==> src/rtl/round_sequencer.sv <==
// Game sequencer for the symbol-counting game: IDLE -> (GEN -> ANSWER -> POST) x NUM_ROUNDS -> OVER,
// timed by a 1 Hz tick, scoring each round by comparing the player's count with the generated count.
module round_sequencer #(
  parameter int GEN_SECONDS    = 10,
  parameter int ANSWER_SECONDS = 5,
  parameter int POST_SECONDS   = 3,
  parameter int NUM_ROUNDS     = 5
) (
  input  logic       Clk100M,
  input  logic       Reset,
  input  logic       tick1Hz,
  input  logic       startBtn,
  input  logic       genDone,
  input  logic [6:0] symbolCount,
  input  logic [6:0] userCount,
  output logic       startGen,
  output logic       stopGen,
  output logic       answerSig,
  output logic       userCountEn,
  output logic       clearCount,
  output logic [2:0] phase,
  output logic [3:0] secondsLeft,
  output logic [3:0] roundNum,
  output logic [3:0] score,
  output logic       lastCorrect,
  output logic       gameOver
);

  typedef enum logic [2:0] {
    S_IDLE   = 3'd0,
    S_GEN    = 3'd1,
    S_ANSWER = 3'd2,
    S_POST   = 3'd3,
    S_OVER   = 3'd4
  } state_t;

  localparam logic [3:0] GEN_SEC    = 4'(GEN_SECONDS);
  localparam logic [3:0] ANSWER_SEC = 4'(ANSWER_SECONDS);
  localparam logic [3:0] POST_SEC   = 4'(POST_SECONDS);
  localparam logic [3:0] LAST_ROUND = 4'(NUM_ROUNDS);

  state_t     state, state_n;
  logic       start_prev;
  logic       start_rise;
  logic       expired;
  logic       start_gen_n, stop_gen_n, answer_sig_n, clear_count_n;
  logic [3:0] seconds_n, round_n, score_n;
  logic       last_n;

  // startPrev resets high so a button held through reset never starts a game.
  assign start_rise = startBtn & ~start_prev;
  assign expired    = tick1Hz && (secondsLeft == 4'd1);
  assign phase      = state;

  always_comb begin
    state_n       = state;
    seconds_n     = secondsLeft;
    round_n       = roundNum;
    score_n       = score;
    last_n        = lastCorrect;
    start_gen_n   = 1'b0;
    stop_gen_n    = 1'b0;
    answer_sig_n  = 1'b0;
    clear_count_n = 1'b0;
    case (state)
      S_IDLE, S_OVER: begin
        if (start_rise) begin
          state_n       = S_GEN;
          start_gen_n   = 1'b1;
          clear_count_n = 1'b1;
          round_n       = 4'd1;
          score_n       = 4'd0;
          last_n        = 1'b0;
          seconds_n     = GEN_SEC;
        end
      end
      S_GEN: begin
        // An early finish beats a simultaneous timeout, so no stop pulse is sent.
        if (genDone || expired) begin
          state_n      = S_ANSWER;
          stop_gen_n   = ~genDone;
          answer_sig_n = 1'b1;
          seconds_n    = ANSWER_SEC;
        end else if (tick1Hz) begin
          seconds_n = secondsLeft - 4'd1;
        end
      end
      S_ANSWER: begin
        if (expired) begin
          state_n   = S_POST;
          last_n    = (userCount == symbolCount);
          seconds_n = POST_SEC;
          if ((userCount == symbolCount) && (score != 4'd15)) begin
            score_n = score + 4'd1;
          end
        end else if (tick1Hz) begin
          seconds_n = secondsLeft - 4'd1;
        end
      end
      S_POST: begin
        if (expired) begin
          if (roundNum == LAST_ROUND) begin
            state_n   = S_OVER;
            seconds_n = 4'd0;
          end else begin
            state_n       = S_GEN;
            round_n       = roundNum + 4'd1;
            start_gen_n   = 1'b1;
            clear_count_n = 1'b1;
            seconds_n     = GEN_SEC;
          end
        end else if (tick1Hz) begin
          seconds_n = secondsLeft - 4'd1;
        end
      end
      default: state_n = S_IDLE;
    endcase
  end

  always_ff @(posedge Clk100M or posedge Reset) begin
    if (Reset) begin
      state       <= S_IDLE;
      start_prev  <= 1'b1;
      startGen    <= 1'b0;
      stopGen     <= 1'b0;
      answerSig   <= 1'b0;
      userCountEn <= 1'b0;
      clearCount  <= 1'b0;
      secondsLeft <= 4'd0;
      roundNum    <= 4'd0;
      score       <= 4'd0;
      lastCorrect <= 1'b0;
      gameOver    <= 1'b0;
    end else begin
      state       <= state_n;
      start_prev  <= startBtn;
      startGen    <= start_gen_n;
      stopGen     <= stop_gen_n;
      answerSig   <= answer_sig_n;
      userCountEn <= (state_n == S_ANSWER);
      clearCount  <= clear_count_n;
      secondsLeft <= seconds_n;
      roundNum    <= round_n;
      score       <= score_n;
      lastCorrect <= last_n;
      gameOver    <= (state_n == S_OVER);
    end
  end

endmodule

==> config.mk <==
export PLATFORM = ihp-sg13g2
export DESIGN_NAME = round_sequencer
export DESIGN_NICKNAME = d
export VERILOG_FILES = /design/src/rtl/round_sequencer.sv
export SDC_FILE = /design/constraint.sdc
export NUM_CORES = 1
export LEC_CHECK = 0
export ABC_AREA = 0
export BUFFER_PORTS_ARGS = -buffer_cell sg13g2_buf_2
export CORE_MARGIN = 30
export CORE_UTILIZATION = 35
export CTS_CLUSTER_SIZE = 8
export DETAILED_ROUTE_END_ITERATION = 12
export HOLD_SLACK_MARGIN = 0.05
export MAX_ROUTING_LAYER = Metal4
export PLACE_DENSITY = 0.59
export SKIP_CTS_REPAIR_TIMING = 1
export SYNTH_ARGS = -nofsm -noshare
export SYNTH_HDL_FRONTEND = slang
export SYNTH_SLANG_ARGS = --single-unit
==> constraint.sdc <==
create_clock -name Clk100M -period 3.2 [get_ports Clk100M]
set_input_delay 0 -clock Clk100M [delete_from_list [all_inputs] [get_ports Clk100M]]
set_output_delay 0 -clock Clk100M [all_outputs]
set_load 0.01 [all_outputs]
==> results.tsv, run 1 <==
metric	value	unit
max_cap_violations	0	
grt_pass1_wl	7980	um
clockBufferDepth	2	
cp.arrival	1.35	ns
num_vias	1164	
p_leak	236	nW
wirelength	5270	um
postLayoutCoreUtil	43.1	%
initial_utilization	35.5	%
yosysTopAreaCell	dfrbpq_1	
post-place-cells	187	
cts-buffers-inserted	5	
clock_skew	0.00334	ns
finalCriticalPeriod	1.28	ns
cp_max_fo	7	
drv_slew	0	
ys_warn_count	1	
irDropWorstVdd	0.00261	V
syn_to_final_growth	21.4	%
nWellTaps	0	
drv_fanout	0	
tns	0	ns
clock-sinks	21	
wire_per_inst	26.8	um
routedLengthmetal2	2650	um
crit_required	3.27	ns
ff_latch_area	1030	sq um
root_buffer	buf_4	
dpl_cell_area	2600	sq um
port_buffers	40	
synthesis.area	2240	sq um
grt_antenna_before_repair	0	
pre_cts_ws	1.93	ns
design.die.area	19600	sq um
clk_latency	0.19	ns
io_pins	41	
critPathLaunchType	register	
layout_common_cells	buf_2 (40), dfrbpq_1 (21), nand2_1 (15), inv_1 (15), nor2_1 (12)	
die_w	140	um
n_antenna_cell	0	
crit_type	reg -> reg	
nFillCells	398	
clk_pin_slew_worst_paths	0.04	ns
hold_class	in -> async	
die_h	140	um
ys_seq_area_share	45.8	%
fin_ws	1.92	ns
power-per-cell-area	343	nW/um^2
ant_nets	0	
setup_violations	0	
firstDrtPassIters	4	
dr_wl_metal4	89	um
syn_nets	166	
cts-htree-levels	2	
endpoint_kind	register	
yosys-top-cells-area	dfrbpq_1 (46%), nand2_1 (4.9%), o21ai_1 (4.0%)	
stdcell_count	197	
max_freq	779	MHz
multi_input_area	1120	sq um
core-area	6330	sq um
grt_max_degree	9	
ys_ff_latch	21	
place_hpwl	4340	um
design_area	2730	sq um
maxSlewHeadroom	87.8	%
cts_tree	done	
synthCells	147	
rsz0062_at_grt	no	
rows	21	
syn_avg_cell_area	15.3	sq um
synth_top_area_share	45.8	%
place_congestion	0.694	
period_share	40.1	%
dr_wl_metal3	2530	um
drive_gt1_share	24.4	%
grt_pass1_vias	1197	
vias_per_cell	5.91	
grt.overflow.total	0	
worst_pin_slew	0.305	ns
nets	215	
track_usage	5.09	%
drt_first_iter_violations	49	
hold_viol_final	0	
status	finished clean	
layout_commonest_cell	buf_2	
drc_errors	0	
synth_cell_type_count	25	
final cells by class:
type	count	area share (%)
multi-input cells	110	41.0
clock inverters	3	0.599
inverters	12	2.40
clock buffers	5	2.66
flip-flops and latches	21	37.7
repair buffers	46	15.6
Yosys cell counts:
cell,n
or3_1,1
nor3_1,4
and2_1,6
a21oi_1,5
or2_1,2
nor2b_2,1
nor2b_1,3
nand3_1,9
o21ai_1,10
nand2b_1,4
xor2_1,6
buf_2,2
nor4_1,2
xnor2_1,4
dfrbpq_1,21
a22oi_1,2
nor4_2,2
nand2_1,15
a221oi_1,5
nor2_1,12
nand4_1,8
and3_1,5
a21o_1,4
inv_1,12
buf_1,2
layer usage:
| metal | global-route usage, % | up-vias | share of wire, % |
|---|---|---|---|
| Metal2 | 8.64 | 518 | 50 |
| Metal4 | 0.0233 | 0 | 1.7 |
| Metal1 | - | 626 | - |
| Metal5 | - | - | 0 |
| Metal3 | 6.27 | 20 | 48 |
path summary, 6_finish.rpt:
check                                   startpoint                         end  slack, ns  cells past startpoint
min                                          Reset     roundNum[2]$_DFFE_PP0P_       0.16                      2
max                             phase[0]$_DFF_PP0_     roundNum[3]$_DFFE_PP0P_       1.92                      6
min reg2reg                lastCorrect$_DFFE_PP0P_     lastCorrect$_DFFE_PP0P_       0.32                      2
min in group Clk100M                       tick1Hz  secondsLeft[1]$_DFFE_PP0P_       0.16                      4
max in group asynchronous                    Reset          phase[1]$_DFF_PP0_       2.75                      3
max reg2reg                     phase[0]$_DFF_PP0_     roundNum[3]$_DFFE_PP0P_       1.92                      6
sequential cells by signal, indices dropped and copies added, names as in the netlist, 2 cells and up:
register	flops
score	4
roundNum	4
secondsLeft	4
phase	2
critical path: stages (launching register included):
cell and delay (ns):
dfrbpq_1 0.23, buf_1 0.16, nand2b_1 0.10, nor4_2 0.29, nand4_1 0.19, xor2_1 0.13
nor2_1 0.06
metrics by stage:
| stage | hold WS (ns) | total power, mW |
|---|---|---|
| floorplan | 0.0508 | 0.698 |
| global placement | 0.119 | 0.815 |
| global route | 0.170 | 0.991 |
| detailed placement | 0.122 | 0.818 |
| finish | 0.157 | 0.934 |
| CTS | -0.0818 | 0.942 |
kinds of logic after synthesis:
family,share of synthesized area (%)
xor+xnor,6.47
compound gates,12.5
buf+inv,4.37
simple gates,30.8
flops,45.8
power breakdown:
part	switching (mW)	internal (mW)	total, mW
Sequential	0.0565	0.456	0.513
Clock	0.0590	0.0603	0.119
Combinational	0.165	0.137	0.301
Note: power is estimated with default switching activity, not from simulation.
==> run 2, diff against run 1 <==
- clock period: 3.2 -> 1.2 ns (I/O delays scaled with it)
==> run 2 against run 1 <==
Via count rose by 6.9%. Largest cell class unchanged. Worst hold slack better by 0.0039 ns. Global-route usage increased by 0.23 points. Critical path type unchanged.
==> results.tsv, run 2 (synthesis gave the netlist of run 1 again) <==
metric	value	unit	change
crit_type	reg -> reg		
vias_per_cell	5.95		+0.74%
drv_fanout	0		unchanged
clock_skew	0.00566	ns	+0.00232 ns
drv_slew	0		unchanged
clk_pin_slew_worst_paths	0.05	ns	about the same
syn_to_final_growth	25.8	%	
ant_nets	0		unchanged
cp_cell_sequence	or3_1, nor4_2, nand4_1, xor2_1, nor2_1		
drive_gt1_share	25.4	%	+0.99 points
clock-sinks	21		unchanged
worst_pin_slew	0.232	ns	-0.0727 ns
multi_input_area	1120	sq um	+0.32%
cts-buffers-inserted	5		unchanged
status	finished clean		
cts-htree-levels	2		unchanged
drc_errors	0		unchanged
cp.arrival	1.17	ns	-0.18 ns
ff_latch_area	1030	sq um	+0.53%
p_leak	227	nW	-3.8%
grt_pass1_vias	1238		+3.4%
regToRegStartpoint	secondsLeft[2]$_DFFE_PP0P_		
largestRegisters	roundNum: 4 flops, score: 4 flops, secondsLeft: 4 flops		
clockBufferDepth	2		unchanged
hold_class	in -> async		
finalCriticalPeriod	1.10	ns	-0.184 ns
layout_commonest_cell	buf_2		
irDropWorstVdd	0.00541	V	+110%
nWellTaps	0		unchanged
layout_common_cells	buf_2 (41), dfrbpq_1 (18), nand2_1 (15), inv_1 (15), buf_1 (15)		
critPathLaunchType	register		
drt_first_iter_violations	52		+6.1%
firstDrtPassIters	4		unchanged
rsz0062_at_grt	no		
cpPeakStageDelay	0.22	ns	-0.07 ns
grt_antenna_before_repair	0		unchanged
cp_max_fo	6		-1
wire_per_inst	26.3	um	-1.7%
root_buffer	buf_4		
design_area	2820	sq um	+3.6%
design.die.area	19600	sq um	unchanged
setup_violations	0		unchanged
die_w	140	um	unchanged
io_pins	41		unchanged
rows	21		unchanged
max_cap_violations	0		unchanged
dpl_cell_area	2690	sq um	+3.1%
grt_max_degree	9		unchanged
nets	227		+5.6%
wirelength	5500	um	+4.3%
cts_tree	done		
tns	0	ns	unchanged
maxSlewHeadroom	90.7	%	+2.9 points
cp_slowest_cell	nor4_2		
num_vias	1244		+6.9%
n_antenna_cell	0		unchanged
core-area	6330	sq um	unchanged
port_buffers	40		unchanged
hold_viol_final	0		unchanged
nFillCells	414		+4.0%
endpoint_kind	register		
grt.overflow.total	0		unchanged
track_usage	5.33	%	+0.23 points
die_h	140	um	unchanged
period_share	91.7	%	+52 points
power-per-cell-area	903	nW/um^2	+160%
initial_utilization	35.5	%	unchanged
grt_pass1_wl	8240	um	+3.2%
place_congestion	0.730		+5.2%
crit_required	1.27	ns	-2.00 ns
critical_path.startpoint	secondsLeft[2]$_DFFE_PP0P_		
max_freq	909	MHz	+17%
place_hpwl	4560	um	+5.2%
clk_latency	0.19	ns	about the same
## run 2: cell count changes in the layout (fill, tap and decap cells not counted)
cell / previous run / this run
buf_1: 4 / 15
dfrbpq_1: 21 / 18
dfrbpq_2: 0 / 3
buf_2: 40 / 41
nor2_1: 12 / 11
nor2_2: 0 / 1
## run 2: final timing paths
check                                             end  slack (ns)  cells after the start
hold reg to reg               lastCorrect$_DFFE_PP0P_        0.32                      2
hold / removal                   score[3]$_DFFE_PP0P_        0.16                      2
setup / recovery              roundNum[3]$_DFFE_PP0P_         0.1                      5
setup reg to reg              roundNum[3]$_DFFE_PP0P_         0.1                      5
max in group asynchronous  secondsLeft[1]$_DFFE_PP0P_        0.73                      3
min in group Clk100M       secondsLeft[1]$_DFFE_PP0P_        0.16                      4
## run 2: metrics by stage
step	cells	worst slack, ns	util, %	hold slack (ns)	power (mW)
6_report	209	0.0998	44.6	0.161	2.55
5_1_grt	209	0.00760	44.6	0.170	2.71
4_1_cts	206	0.0309	43.9	-0.0855	2.55
3_5_place_dp	198	0.0477	42.5	0.121	2.22
3_3_place_gp	198	0.144	42.5	0.119	2.22
2_1_floorplan	147	0.0966	-	0.0508	1.86
## run 2: area by class of cell
| class | instances | area share [%] |
|---|---|---|
| multi-input cells | 110 | 39.7 |
| flip-flops and latches | 21 | 36.6 |
| repair buffers | 58 | 18.2 |
| clock buffers | 5 | 2.57 |
| inverters | 12 | 2.31 |
| clock inverters | 3 | 0.578 |
## run 2: routing by layer
metal	global-route usage, %	vias to the layer above	routed length [um]
Metal1	-	653	-
Metal2	9.08	559	2740
Metal3	6.54	32	2630
Metal4	0	0	132
Metal5	-	-	0
## run 2: worst max-delay path, delay by kind of cell, from the launching register on
kind	cells	cell delay (ns)
XOR/XNOR	1	0.13
flip-flops	1	0.21
AND/OR/NAND/NOR	4	0.66
## run 2: where the power goes
group	switching, mW	internal (mW)
Sequential	0.149	1.23
Combinational	0.460	0.395
Clock	0.159	0.161
Total	0.768	1.78
==> run 3, diff against run 2 <==
--- a/config.mk
+++ b/config.mk
@@ -7,5 +7,5 @@
 export LEC_CHECK = 0
 export ABC_AREA = 0
-export BUFFER_PORTS_ARGS = -buffer_cell sg13g2_buf_2
+export BUFFER_PORTS_ARGS = -buffer_cell sg13g2_buf_1
 export CORE_MARGIN = 30
 export CORE_UTILIZATION = 35
==> constraint.sdc (replaced) <==
create_clock -name Clk100M -period 1.2 [get_ports Clk100M]
set_input_delay 0 -clock Clk100M [delete_from_list [all_inputs] [get_ports Clk100M]]
set_output_delay 0 -clock Clk100M [all_outputs]
set_load 0.02 [all_outputs]
==> run 3 against run 2 <==
Count of clock-buffer cells in the layout unchanged. Sequential cell count unchanged. Non-clock buffer count fell by 2. Critical path depth is 1 higher. Core utilization decreased by 1.5 points. Global-route usage is 0.078 points higher. Wire length down 1.3%. Clock skew fell by 0.0011 ns. Cell count down 0.96%. Sequential power about the same.
==> results.tsv, run 3 (synthesis gave the netlist of run 1 again) <==
metric	value	unit	change
status	finished clean		
nets	225		-0.88%
crit_path_end	score[1]$_DFFE_PP0P_		
port_buffers	40		unchanged
crit_type	reg -> reg		
grt_max_degree	9		unchanged
p_int	1.72	mW	-3.5%
firstDrtPassIters	4		unchanged
initial_utilization	35.5	%	unchanged
num_vias	1215		-2.3%
largestRegisters	roundNum: 4 flops, score: 4 flops, secondsLeft: 4 flops		
crit_required	1.25	ns	-0.02 ns
ant_nets	0		unchanged
cp.depth	6		+1
cpPeakStageDelay	0.26	ns	+0.04 ns
clk_latency	0.19	ns	about the same
maxSlewHeadroom	90.5	%	-0.28 points
drive_gt1_share	4.35	%	-21 points
vias_per_cell	5.87		-1.4%
period_share	94.0	%	+2.3 points
p_comb_share	34.2	%	+0.7 points
p_leak	233	nW	+2.6%
max_cap_violations	0		unchanged
wire_per_inst	26.2	um	-0.37%
critical_path.startpoint	gameOver$_DFF_PP0_		
setup_violations	0		unchanged
track_usage	5.40	%	+0.078 points
drt_first_iter_violations	46		-12%
pwr-share-seq	53.2	%	-0.7 points
worst_pin_slew	0.239	ns	+0.00694 ns
clk_pin_slew_worst_paths	0.05	ns	about the same
drc_errors	0		unchanged
rsz0062_at_grt	no		
path_buf_inv	2		+2
endpoint_kind	register		
wirelength	5430	um	-1.3%
place_hpwl	4560	um	about the same
cp_cell_sequence	buf_1, inv_1, and2_1, a21o_1, and3_1, a221oi_1		
clockBufferDepth	2		unchanged
finalCriticalPeriod	1.13	ns	+0.0276 ns
cp_max_fo	8		+2
swShare	32.8	%	+2.6 points
cts_tree	done		
layout_commonest_cell	buf_1		
cts-htree-levels	2		unchanged
p_switching	838	uW	+9.1%
place_congestion	0.739		+1.2%
max_freq	887	MHz	-2.4%
clock-sinks	21		unchanged
cp.arrival	1.18	ns	about the same
post-place-cells	197		-0.51%
critPathLaunchType	register		
drv_fanout	0		unchanged
pwr-share-clk	12.6	%	about the same
rows	21		unchanged
cp_slowest_cell	dfrbpq_1		
root_buffer	buf_4		
ff2ff_setup_slack	0.07	ns	-0.03 ns
cp_top_family	compound AO/OA/AOI/OAI gates		
layout_common_cells	buf_1 (54), dfrbpq_1 (21), nand2_1 (15), inv_1 (15), nor2_1 (11)		
hold_viol_final	0		unchanged
tns	0	ns	unchanged
regToRegEndpoint	score[1]$_DFFE_PP0P_		
r2r_cells	6		+1
stdcell_count	207		-0.96%
io_pins	41		unchanged
drv_slew	0		unchanged
grt_pass1_wl	8470	um	+2.9%
n_antenna_cell	0		unchanged
regToRegStartpoint	gameOver$_DFF_PP0_		
syn_to_final_growth	21.6	%	
irDropWorstVdd	0.00620	V	+15%
grt.overflow.total	0		unchanged
die_h	140	um	unchanged
grt_pass1_vias	1266		+2.3%
clock_skew	0.00457	ns	-0.00108 ns
design.die.area	19600	sq um	unchanged
core-area	6330	sq um	unchanged
nWellTaps	0		unchanged
grt_antenna_before_repair	0		unchanged
power-per-cell-area	937	nW/um^2	+3.8%
die_w	140	um	unchanged
hold_class	in -> async		
cts-buffers-inserted	5		unchanged
## run 3: cell types whose count changed in the layout (fill, tap and decap cells not counted), sizes merged
cell,delta
buf,-2
## run 3: metrics by stage
| stage | utilization [%] | hold slack, ns | setup slack (ns) | power, mW | instance area (sq um) |
|---|---|---|---|---|---|
| 4_1_cts | 42.6 | -0.0742 | 0.0595 | 2.57 | 2690 |
| 3_3_place_gp | 41.2 | 0.130 | 0.0915 | 2.23 | 2600 |
| 3_5_place_dp | 41.2 | 0.133 | 0.0730 | 2.25 | 2600 |
| 6_report | 43.1 | 0.136 | 0.0722 | 2.56 | 2730 |
| 2_1_floorplan | - | 0.0508 | 0.0572 | 1.93 | 2240 |
| 5_1_grt | 43.1 | 0.144 | 0.00268 | 2.71 | 2730 |
## run 3: area by class of cell
cell class              count  area, sq um
clock buffers               5         72.6
clock inverters             3         16.3
repair buffers             56          425
inverters                  12         65.3
fillers                   410         3600
multi-input cells         110         1120
flip-flops and latches     21         1030
## run 3: how the worst min path moves through the flow
stage | from | to | slack, ns | cells after the start
3_3_place_gp | startBtn | start_prev$_DFF_PP1_ | 0.13 | 2
6_report | Reset | lastCorrect$_DFFE_PP0P_ | 0.14 | 2
4_1_cts | startBtn | start_prev$_DFF_PP1_ | -0.07 | 2
5_1_grt | Reset | roundNum[2]$_DFFE_PP0P_ | 0.14 | 2
2_1_floorplan | startBtn | start_prev$_DFF_PP1_ | 0.05 | 1
3_5_place_dp | startBtn | start_prev$_DFF_PP1_ | 0.13 | 2
## run 3: power groups by stage
stage / logic (mW) / clock network (mW) / registers [mW]
after floorplan: 0.486 / 0 / 1.45
after global placement: 0.868 / 0 / 1.37
after detailed placement: 0.874 / 0 / 1.38
after CTS: 0.880 / 0.332 / 1.36
after global routing: 0.970 / 0.359 / 1.39
final: 0.874 / 0.323 / 1.36
## run 3: metal layers
layer   global-route usage (%)  wire length (um)  vias to the layer above
Metal1                       -                 -                      649
Metal2                    9.22              2730                      534
Metal3                    6.48              2530                       32
Metal4                   0.186               164                        0
Metal5                       -                 0                        -
